File: config.mk
export PLATFORM = ihp-sg13g2
export DESIGN_NAME = uart_apb_initiator
export DESIGN_NICKNAME = d
export VERILOG_FILES = /design/src/rtl/uart_apb_pkg.sv /design/src/rtl/uart_apb_wdog.sv /design/src/rtl/uart_apb_initiator.sv
export SDC_FILE = /design/constraint.sdc
export NUM_CORES = 1
export LEC_CHECK = 0
export ABC_AREA = 1
export BUFFER_PORTS_ARGS = -buffer_cell sg13g2_buf_2
export CAP_MARGIN = 20
export CORE_MARGIN = 20
export CORE_UTILIZATION = 40
export DETAILED_ROUTE_END_ITERATION = 8
export PLACE_DENSITY = 0.77
export RECOVER_POWER = 50
export SLEW_MARGIN = 20
export SYNTH_ARGS = -nofsm -noshare
export SYNTH_HDL_FRONTEND = slang
export SYNTH_HIERARCHICAL = 1
export SYNTH_SLANG_ARGS = --single-unit
File: constraint.sdc
create_clock -name pclk -period 1.8 [get_ports pclk]
set_input_delay 0.09 -clock pclk [delete_from_list [all_inputs] [get_ports pclk]]
set_output_delay 0.09 -clock pclk [all_outputs]
set_load 0.01 [all_outputs]
File: src/rtl/uart_apb_pkg.sv
// uart_apb_pkg: FSM states, UART register offsets and STATUS bit indices shared by the APB initiator
package uart_apb_pkg;
  typedef enum logic [1:0] {IDLE, SETUP, ACCESS, RESP} state_t;
  localparam logic [4:0] TXDATA = 5'h00, RXDATA = 5'h04, CTRL1 = 5'h08, CTRL2 = 5'h0C, STATUS = 5'h10, CTRL3 = 5'h14;
  localparam int TXRDY = 0, RXRDY = 1, PARITY_ERR = 2, OVERFLOW = 3, FRAMING_ERR = 4;
endpackage

File: src/rtl/uart_apb_wdog.sv
// uart_apb_wdog: ACCESS-phase wait counter; expired marks the LIMIT-th ACCESS cycle
module uart_apb_wdog #(
  parameter int LIMIT = 255
) (
  input  logic clk,
  input  logic rst_n,
  input  logic load,
  input  logic en,
  output logic expired
);
  localparam int CW = $clog2(LIMIT + 1) > 8 ? $clog2(LIMIT + 1) : 8;
  logic [CW-1:0] cnt;
  always_ff @(posedge clk or negedge rst_n)
    if (!rst_n) cnt <= '0;
    else if (load) cnt <= '0;
    else if (en) cnt <= cnt + 1'b1;
  assign expired = en && cnt == CW'(LIMIT - 1);
endmodule

File: src/rtl/uart_apb_initiator.sv
// uart_apb_initiator: APB3 master running one SETUP+ACCESS transfer per command.
// Define UART_APB_TIMEOUT_EN to abort ACCESS after TIMEOUT_CYCLES wait cycles.
module uart_apb_initiator
  import uart_apb_pkg::*;
#(
  parameter int ADDR_WIDTH     = 5,
  parameter int DATA_WIDTH     = 8,
  parameter int TIMEOUT_CYCLES = 255
) (
  input  logic                  pclk,
  input  logic                  presetn,
  input  logic                  cmd_valid,
  output logic                  cmd_ready,
  input  logic                  cmd_write,
  input  logic [ADDR_WIDTH-1:0] cmd_addr,
  input  logic [DATA_WIDTH-1:0] cmd_wdata,
  output logic                  rsp_valid,
  input  logic                  rsp_ready,
  output logic [DATA_WIDTH-1:0] rsp_rdata,
  output logic                  rsp_err,
  output logic [ADDR_WIDTH-1:0] paddr,
  output logic                  psel,
  output logic                  penable,
  output logic                  pwrite,
  output logic [DATA_WIDTH-1:0] pwdata,
  input  logic [DATA_WIDTH-1:0] prdata,
  input  logic                  pready,
  input  logic                  pslverr
);
  state_t state, next;
  logic accept, done, abort;
`ifdef UART_APB_TIMEOUT_EN
  uart_apb_wdog #(.LIMIT(TIMEOUT_CYCLES)) u_wdog (
    .clk(pclk), .rst_n(presetn), .load(state == SETUP), .en(state == ACCESS && !pready), .expired(abort)
  );
`else
  // without the watchdog ACCESS never aborts
  assign abort = TIMEOUT_CYCLES < 0;
`endif
  assign accept = cmd_valid && cmd_ready;
  assign done = state == ACCESS && (pready || abort);
  always_ff @(posedge pclk or negedge presetn)
    if (!presetn) state <= IDLE;
    else state <= next;
  always_comb begin
    next = state;
    next = state == IDLE   ? (accept ? SETUP : IDLE) :
           state == SETUP  ? ACCESS :
           state == ACCESS ? (done ? RESP : ACCESS) :
                             (rsp_ready ? IDLE : RESP);
  end
  // handshake/APB controls are registered from next state so they never glitch
  always_ff @(posedge pclk or negedge presetn)
    if (!presetn) begin
      cmd_ready <= 1'b0;
      psel      <= 1'b0;
      penable   <= 1'b0;
      rsp_valid <= 1'b0;
      pwrite    <= 1'b0;
      paddr     <= '0;
      pwdata    <= '0;
      rsp_rdata <= '0;
      rsp_err   <= 1'b0;
    end else begin
      cmd_ready <= next == IDLE;
      psel      <= next == SETUP || next == ACCESS;
      penable   <= next == ACCESS;
      rsp_valid <= next == RESP;
      if (accept) begin
        pwrite <= cmd_write;
        paddr  <= cmd_addr;
        pwdata <= cmd_wdata;
      end
      if (done) begin
        rsp_rdata <= pready && !pwrite ? prdata : '0;
        rsp_err   <= pready ? pslverr : 1'b1;
      end
    end
endmodule

==> results_tabular.tex, run 1 <==
\begin{tabular}{lr}
\hline
Metric & Value \\
\hline
\multicolumn{2}{l}{\textbf{Outcome}} \\
\quad Status & completed \\
\multicolumn{2}{l}{\textbf{Cells and area}} \\
\quad Fraction of layout cells with a size suffix above 1 & between 30\% and 40\% \\
\quad Non-filler instance count after layout & roughly 170 \\
\quad Sequential cell area & about 1400 sq um \\
\quad Number of antenna repair diodes & 0 \\
\quad Fillers & between 200 and 300 \\
\quad Commonest non-fill, non-tap cells in the layout & sg13g2\_buf\_2 (43), sg13g2\_dfrbpq\_1 (29), sg13g2\_nand2\_1 (24) \\
\quad Area of the multi-input gates & 588 sq um \\
\quad Area added between synthesis and finish & 28.2\% \\
\quad Number of nets at the end of the flow & around 190 \\
\quad Most common library cell in the layout ignoring fill and taps & sg13g2\_buf\_2 \\
\multicolumn{2}{l}{\textbf{Routing}} \\
\quad Wire length on Metal4 & 28 microns \\
\quad Initial drt markers & 32 \\
\quad Via/cell ratio & approximately 5.3 \\
\quad Vias after detailed routing & 869 \\
\quad Total DRC errors in the routed layout & 0 \\
\quad Routed WL per cell & between 20 and 30 microns \\
\quad Count of TritonRoute iterations in the first routing pass & 4 \\
\quad Detail Route Metal3 WL & about 1.9 mm \\
\quad Metal2 WL & approximately 2.6 mm \\
\quad Post-route antenna net violation count & 0 \\
\quad Total wire length & between 4 and 5 mm \\
\multicolumn{2}{l}{\textbf{Synthesis}} \\
\quad Cell variety after synth & 14 \\
\quad Post-Synthesis Mean Instance Area & approximately 23 sq um \\
\quad Most area-hungry cell type in the Yosys netlist & sg13g2\_dfrbpq\_1 \\
\quad Netlist area before placement & roughly 2100 sq um \\
\quad Share of the yosys chip area belonging to registers & about two thirds \\
\quad Flop and latch count out of synthesis & 29 \\
\quad Synthesis warning total & 3 \\
\quad Synthesized instance count & 94 \\
\quad Share of Yosys cell area claimed by the top area cell type & between 60 and 70\% \\
\quad Cell types occupying the most area after synthesis & sg13g2\_dfrbpq\_1 (67\%), sg13g2\_mux2\_1 (11\%), sg13g2\_nand2\_1 (7.9\%) \\
\quad Net count of the mapped netlist & approximately 120 \\
\multicolumn{2}{l}{\textbf{Floorplanning}} \\
\quad I/O pin count & between 50 and 60 \\
\quad Number of placement rows & 18 \\
\quad Tapcells & 0 \\
\quad Horizontal die dimension & around 110 microns \\
\quad Area of the die & between 10000 and 15000 sq um \\
\quad Core area & a little under 5000 sq um \\
\quad Initial cell density of the core & between 40\% and 50\% \\
\quad Floorplan die height & around 110 microns \\
\multicolumn{2}{l}{\textbf{Timing}} \\
\quad Worst max-slew margin expressed relative to the limit & between 90 and 100\% \\
\quad Min setup slack post-route & between 0.7 and 0.8 ns \\
\quad Transition time of the tightest slew-check pin & 0.223 ns \\
\quad Setup skew after layout & 0.00471 ns \\
\quad Highest clock rate & roughly 950 MHz \\
\quad Setup repair after global routing missed its margin & no \\
\quad Minimum hold slack & approximately 0.049 ns \\
\quad Max-fanout violation count & 0 \\
\quad Setup tns final & 0 ns \\
\quad Final hold viol count & 0 \\
\quad Minimum clock period & between 1 and 1.5 ns \\
\quad Setup Viol. Count Final & 0 \\
\quad Final max-slew violation count & 0 \\
\quad Period utilization & $\sim$60\% \\
\multicolumn{2}{l}{\textbf{Global route}} \\
\quad Largest net degree at the start of global routing & 9 \\
\quad Wire length of the first global-routing pass & slightly below 7 mm \\
\quad Total routing resource utilization after global routing & roughly 5.1\% \\
\quad Vias in the first global route & about 950 \\
\quad Overflow left after global routing & 0 \\
\quad Initial antenna violation count & 0 \\
\multicolumn{2}{l}{\textbf{Critical path}} \\
\quad Crit-path max cell delay & approximately 0.23 ns \\
\quad Critical Path Source Type & flop \\
\quad Largest fanout on the critical path & 8 \\
\quad Worst path required time & roughly 1.9 ns \\
\quad Type of the worst setup path & flop to flop \\
\quad CP Capture Type & flop \\
\quad Buffers and inverters on the worst path & 2 \\
\quad Sequence of cells on the critical path & nand3\_1, buf\_1, buf\_1, o21ai\_1 \\
\quad Dominant delay contributor by cell family on the critical path & buffers and inverters \\
\quad Max stage delay cell, worst path & sg13g2\_dfrbpq\_1 \\
\quad Arrival time reported for the critical path endpoint & 1.13 ns \\
\quad Most common cell type on the critical path & sg13g2\_buf\_1 \\
\multicolumn{2}{l}{\textbf{Power and ir drop}} \\
\quad Standby leakage power & around 0.15 uW \\
\quad Total chip power & roughly 2300 uW \\
\quad Worst supply voltage drop on vdd & around 5000 uV \\
\quad Total power density per cell area & between 800 and 900 nW/um\^{}2 \\
\multicolumn{2}{l}{\textbf{Min path}} \\
\quad Hold WC Path Type & input port to flop \\
\multicolumn{2}{l}{\textbf{CTS}} \\
\quad Worst-Skew Late Latency & 0.21 ns \\
\quad Post-CTS setup buffer count & 0 \\
\quad Clock H-tree levels & 3 \\
\quad Total of cells resized after clock tree synthesis & 0 \\
\quad Sink count of the clock tree & 29 \\
\quad Clock Path Buffers & 2 \\
\quad Post-cts hold buffer count & 0 \\
\quad Clock transition at the registers of the reported paths & 0.04 ns \\
\quad CTS tree & done \\
\quad Root buffer cell & sg13g2\_buf\_4 \\
\quad Clock buffer count from CTS & 9 \\
\multicolumn{2}{l}{\textbf{Place}} \\
\quad Post-detailed-placement half-perimeter wirelength & $\sim$3.6 mm \\
\quad Cell Count Post-Placement & between 150 and 200 \\
\quad Pre-CTS setup slack & roughly 0.75 ns \\
\quad IO Port Bufs & 54 \\
\quad Placer congestion estimate & roughly 0.54 \\
\multicolumn{2}{l}{\textbf{Run}} \\
\quad Maximum Capacitance Violations & 0 \\
\hline
\end{tabular}
report_power, final:
part           switching (uW)  internal, uW  total (uW)
clock network             155           187         343
logic                     293           287         581
registers                97.0          1290        1380
layer usage:
metal   global-route usage (%)  share of wire (%)
Metal5                       0                  0
Metal3                    7.76                 42
Metal2                    13.2                 58
Metal4                       0               0.63
synth_stat cells:
cell type and n:
sg13g2_nand2_2 1, sg13g2_inv_1 4, sg13g2_buf_16 1, sg13g2_buf_4 2, sg13g2_inv_4 1, sg13g2_mux2_1 13
sg13g2_dfrbpq_1 29, sg13g2_nand2b_1 1, sg13g2_nor3_1 2, sg13g2_o21ai_1 10, sg13g2_nand2_1 23, sg13g2_nand3_1 4
sg13g2_a21oi_1 1, sg13g2_nor2_1 2
kinds of logic (layout without fill, tap and decap cells):
kind of cell / count (synthesis) / in the layout / share of synthesized area (%)
compound gates: 11 / 11 / 4.71
buf+inv: 8 / 79 / 5.05
flops: 29 / 29 / 67.0
mux: 13 / 13 / 11.1
simple gates: 33 / 33 / 12.1
flip-flops by register name, summed over array words and instances (netlist names):
signal     count
pwdata         8
rsp_rdata      8
paddr          5
state          2
cmd_ready      1
penable        1
psel           1
pwrite         1
rsp_err        1
rsp_valid      1
layout make-up:
cell class | count | share of cell area [%]
inverter | 5 | 1.20
clock inverter | 3 | 0.601
multi-input combinational | 57 | 21.6
clock buffer | 9 | 4.81
sequential | 29 | 52.3
timing repair buffer | 62 | 19.4
path summary, 6_finish.rpt:
path	cells past startpoint	startpoint	slack [ns]	end
setup / recovery	4	state[1]$_DFF_PN0_	0.75	rsp_rdata[0]$_DFFE_PN0P_
hold / removal	3	prdata[4]	0.05	rsp_rdata[4]$_DFFE_PN0P_
setup reg to reg	4	state[1]$_DFF_PN0_	0.75	rsp_rdata[0]$_DFFE_PN0P_
hold reg to reg	2	rsp_rdata[6]$_DFFE_PN0P_	0.29	rsp_rdata[6]$_DFFE_PN0P_
max in group asynchronous	2	presetn	1.32	pwdata[1]$_DFFE_PN0P_
min in group asynchronous	1	presetn	0.19	pwdata[4]$_DFFE_PN0P_
worst min-delay path, stage by stage:
cell,delay (ns)
sg13g2_buf_2,0.06
sg13g2_nand2_1,0.04
sg13g2_o21ai_1,0.05
per-stage QoR:
step                      instance area [sq um]  util (%)
after global placement                     2590      52.6
final                                      2720      55.1
after detailed placement                   2590      52.6
after global routing                       2720      55.1
after CTS                                  2740      55.6
after floorplan                            2120         -
Power figures use the tool's default switching activity.
==> inputs of run 2 (changes only) <==
--- a/config.mk
+++ b/config.mk
@@ -11,7 +11,7 @@
 export CORE_MARGIN = 20
 export CORE_UTILIZATION = 40
 export DETAILED_ROUTE_END_ITERATION = 8
-export PLACE_DENSITY = 0.77
+export PLACE_DENSITY = 0.8
 export RECOVER_POWER = 50
 export SLEW_MARGIN = 20
 export SYNTH_ARGS = -nofsm -noshare
==> constraint.sdc (replaced) <==
create_clock -name pclk -period 0.9 [get_ports pclk]
set_input_delay 0.045 -clock pclk [delete_from_list [all_inputs] [get_ports pclk]]
set_output_delay 0.045 -clock pclk [all_outputs]
set_load 0.01 [all_outputs]
==> run 2 against run 1 <==
Global-route usage is 0.091 points higher. Clock power rose by 97%. Wire length rose by 1.1%. Sequential share of layout area decreased by 2.6 points. Non-clock buffer count up 9. Hold slack got worse by 0.042 ns. Die area unchanged. Critical path type unchanged. Largest cell class unchanged. Fmax increased by 31%.
==> results_tabular.tex, run 2 (same netlist as run 1, synthesis figures left out) <==
\begin{tabular}{lr}
\hline
Metric & Value \\
\hline
\multicolumn{2}{l}{\textbf{Outcome}} \\
\quad Status & completed \\
\multicolumn{2}{l}{\textbf{Min path}} \\
\quad Hold-critical path depth & 3 \\
\quad Hold WC Path Type & input port to flop \\
\quad Startpoint of the lowest-slack hold path & pslverr \\
\multicolumn{2}{l}{\textbf{Routing}} \\
\quad Vias after detailed routing & a little over 900 \\
\quad Total DRC errors in the routed layout & 0 \\
\quad Detail Route Metal3 WL & roughly 1.9 mm \\
\quad Wire length on Metal4 & 66 microns \\
\quad Total wire length & around 4.5 mm \\
\quad Routed WL per cell & between 20 and 30 microns \\
\quad Post-route antenna net violation count & 0 \\
\quad Initial drt markers & 47 \\
\quad Metal2 WL & about 2.5 mm \\
\quad Via/cell ratio & 5.22 \\
\quad Count of TritonRoute iterations in the first routing pass & 4 \\
\multicolumn{2}{l}{\textbf{Power and ir drop}} \\
\quad Clock power share & roughly 14\% \\
\quad Internal power consumption & 3560 uW \\
\quad Logic gate share of total power & 26.2\% \\
\quad Sw Ratio & between 20\% and 30\% \\
\quad Portion of total power attributed to sequential cells & between 50\% and 60\% \\
\quad Worst supply voltage drop on vdd & around 9900 uV \\
\quad Total power density per cell area & approximately 1600 nW/um\^{}2 \\
\quad Net switching power & about 1100 uW \\
\quad Standby leakage power & $\sim$0.15 uW \\
\multicolumn{2}{l}{\textbf{Timing}} \\
\quad Worst max-slew margin expressed relative to the limit & $\sim$91\% \\
\quad Period utilization & around 89\% \\
\quad Setup skew after layout & 0.00262 ns \\
\quad Final hold viol count & 0 \\
\quad Minimum clock period & $\sim$0.8 ns \\
\quad Transition time of the tightest slew-check pin & between 0.2 and 0.25 ns \\
\quad Setup repair after global routing missed its margin & no \\
\quad Setup Viol. Count Final & 0 \\
\quad Final max-slew violation count & 0 \\
\quad Setup tns final & 0 ns \\
\quad Max-fanout violation count & 0 \\
\quad Min setup slack post-route & $\sim$0.10 ns \\
\quad Highest clock rate & about 1300 MHz \\
\multicolumn{2}{l}{\textbf{Floorplanning}} \\
\quad Tapcells & 0 \\
\quad Core area & between 4000 and 5000 sq um \\
\quad Number of placement rows & 18 \\
\quad Horizontal die dimension & 113 microns \\
\quad Area of the die & between 10000 and 15000 sq um \\
\quad Floorplan die height & 113 microns \\
\quad I/O pin count & 55 \\
\quad Initial cell density of the core & between 40\% and 50\% \\
\multicolumn{2}{l}{\textbf{Critical path}} \\
\quad Worst path required time & 0.98 ns \\
\quad Launching element of the worst setup path & state[0]\$\_DFF\_PN0\_ \\
\quad R2R depth & 5 \\
\quad CP Capture Type & flop \\
\quad Buffers and inverters on the worst path & 3 \\
\quad Crit-path max cell delay & roughly 0.22 ns \\
\quad Most common cell type on the critical path & sg13g2\_buf\_4 \\
\quad Max stage delay cell, worst path & sg13g2\_dfrbpq\_1 \\
\quad Type of the worst setup path & flop to flop \\
\quad Count of cell instances traversed by the critical path & 5 \\
\quad Sequence of cells on the critical path & inv\_4, nand3\_1, buf\_4, buf\_4, o21ai\_1 \\
\quad Arrival time reported for the critical path endpoint & 0.88 ns \\
\quad Dominant delay contributor by cell family on the critical path & buffers and inverters \\
\quad Startpoint of the worst register-to-register path & state[0]\$\_DFF\_PN0\_ \\
\quad Largest fanout on the critical path & 7 \\
\quad Critical Path Source Type & flop \\
\multicolumn{2}{l}{\textbf{Cells and area}} \\
\quad Area added between synthesis and finish & 34.9\% \\
\quad Most common library cell in the layout ignoring fill and taps & sg13g2\_buf\_2 \\
\quad Number of antenna repair diodes & 0 \\
\quad Number of nets at the end of the flow & between 200 and 250 \\
\quad Commonest non-fill, non-tap cells in the layout & sg13g2\_buf\_2 (42), sg13g2\_dfrbpq\_1 (29), sg13g2\_nand2\_1 (23) \\
\quad Non-filler instance count after layout & roughly 170 \\
\quad Biggest regs & pwdata: 8 flops, rsp\_rdata: 8 flops, paddr: 5 flops \\
\quad Fraction of layout cells with a size suffix above 1 & 32.2\% \\
\quad Final Cell Area & 2860 sq um \\
\quad Fillers & roughly 270 \\
\multicolumn{2}{l}{\textbf{Global route}} \\
\quad Initial antenna violation count & 0 \\
\quad Wire length of the first global-routing pass & roughly 6.7 mm \\
\quad Vias in the first global route & 952 \\
\quad Overflow left after global routing & 0 \\
\quad Largest net degree at the start of global routing & 9 \\
\quad Total routing resource utilization after global routing & 5.15\% \\
\multicolumn{2}{l}{\textbf{CTS}} \\
\quad Clock Path Buffers & 2 \\
\quad Clock H-tree levels & 3 \\
\quad Root buffer cell & sg13g2\_buf\_4 \\
\quad CTS tree & done \\
\quad Clock transition at the registers of the reported paths & about 0.04 ns \\
\quad Sink count of the clock tree & 29 \\
\quad Clock buffer count from CTS & 9 \\
\quad Worst-Skew Late Latency & 0.21 ns \\
\multicolumn{2}{l}{\textbf{Place}} \\
\quad Pre-CTS setup slack & 0.0325 ns \\
\quad Area of placed instances & 2630 sq um \\
\quad Placer congestion estimate & 0.552 \\
\quad Cell Count Post-Placement & roughly 160 \\
\quad IO Port Bufs & 54 \\
\quad Post-detailed-placement half-perimeter wirelength & between 3 and 4 mm \\
\multicolumn{2}{l}{\textbf{Run}} \\
\quad Maximum Capacitance Violations & 0 \\
\hline
\end{tabular}
## run 2: changes by cell type in the layout (fill, tap and decap cells not counted)
cell / previous run / this run
sg13g2_buf_4: 9 / 12
sg13g2_nand2_1: 24 / 23
sg13g2_buf_1: 19 / 20
sg13g2_buf_2: 43 / 42
sg13g2_dlygate4sd3_1: 0 / 6
sg13g2_nand2_2: 0 / 1
## run 2: path summary, 6_finish.rpt
check	to	slack, ns
worst min-delay path	rsp_err$_DFFE_PN0P_	0.006
worst min register to register	rsp_rdata[4]$_DFFE_PN0P_	0.29
min in group asynchronous	pwdata[5]$_DFFE_PN0P_	0.11
max in group asynchronous	rsp_valid$_DFF_PN0_	0.50
worst max register to register	rsp_rdata[3]$_DFFE_PN0P_	0.10
worst max-delay path	rsp_rdata[3]$_DFFE_PN0P_	0.10
## run 2: final cells by class
cell class	instances	area (sq um)	area share [%]
clock buffer	9	131	4.57
clock inverter	3	16.3	0.571
inverter	5	32.7	1.14
sequential	29	1420	49.7
multi-input combinational	57	591	20.7
timing repair buffer	71	668	23.4
## run 2: power groups by stage
| stage | logic, uW | registers [uW] | clock network [uW] |
|---|---|---|---|
| floorplan | 566 | 2880 | 0 |
| CTS | 1280 | 2780 | 688 |
| finish | 1220 | 2780 | 674 |
| global route | 1340 | 2830 | 749 |
| global placement | 1230 | 2770 | 0 |
| detailed placement | 1260 | 2800 | 0 |
## run 2: layer usage
metal / global-route usage (%) / part of all wire [%]
Metal2: 14.1 / 57
Metal3: 7.41 / 42
Metal4: 0 / 1.5
Metal5: 0 / 0
## run 2: worst reg2reg max path, stage by stage (launching register included)
cell and delay (ns):
sg13g2_dfrbpq_1 0.22, sg13g2_inv_4 0.04, sg13g2_nand3_1 0.11, sg13g2_buf_4 0.12, sg13g2_buf_4 0.09, sg13g2_o21ai_1 0.09
## run 2: per-stage QoR
| step | total power, uW | utilization [%] | hold slack (ns) |
|---|---|---|---|
| after floorplan | 3440 | - | 0.142 |
| after detailed placement | 4060 | 53.2 | 0.222 |
| final | 4670 | 58.0 | 0.00605 |
| after global placement | 3990 | 53.2 | 0.219 |
| after global routing | 4920 | 58.0 | 0.00342 |
| after CTS | 4750 | 57.5 | 0.000802 |
## run 2: what timing repair did
item,4_1_cts,5_1_grt
gates resized for setup,0,0
setup buffers,0,1
setup endpoints to repair,0,7
hold buffers,4,2
endpoints found under the hold margin,4,2
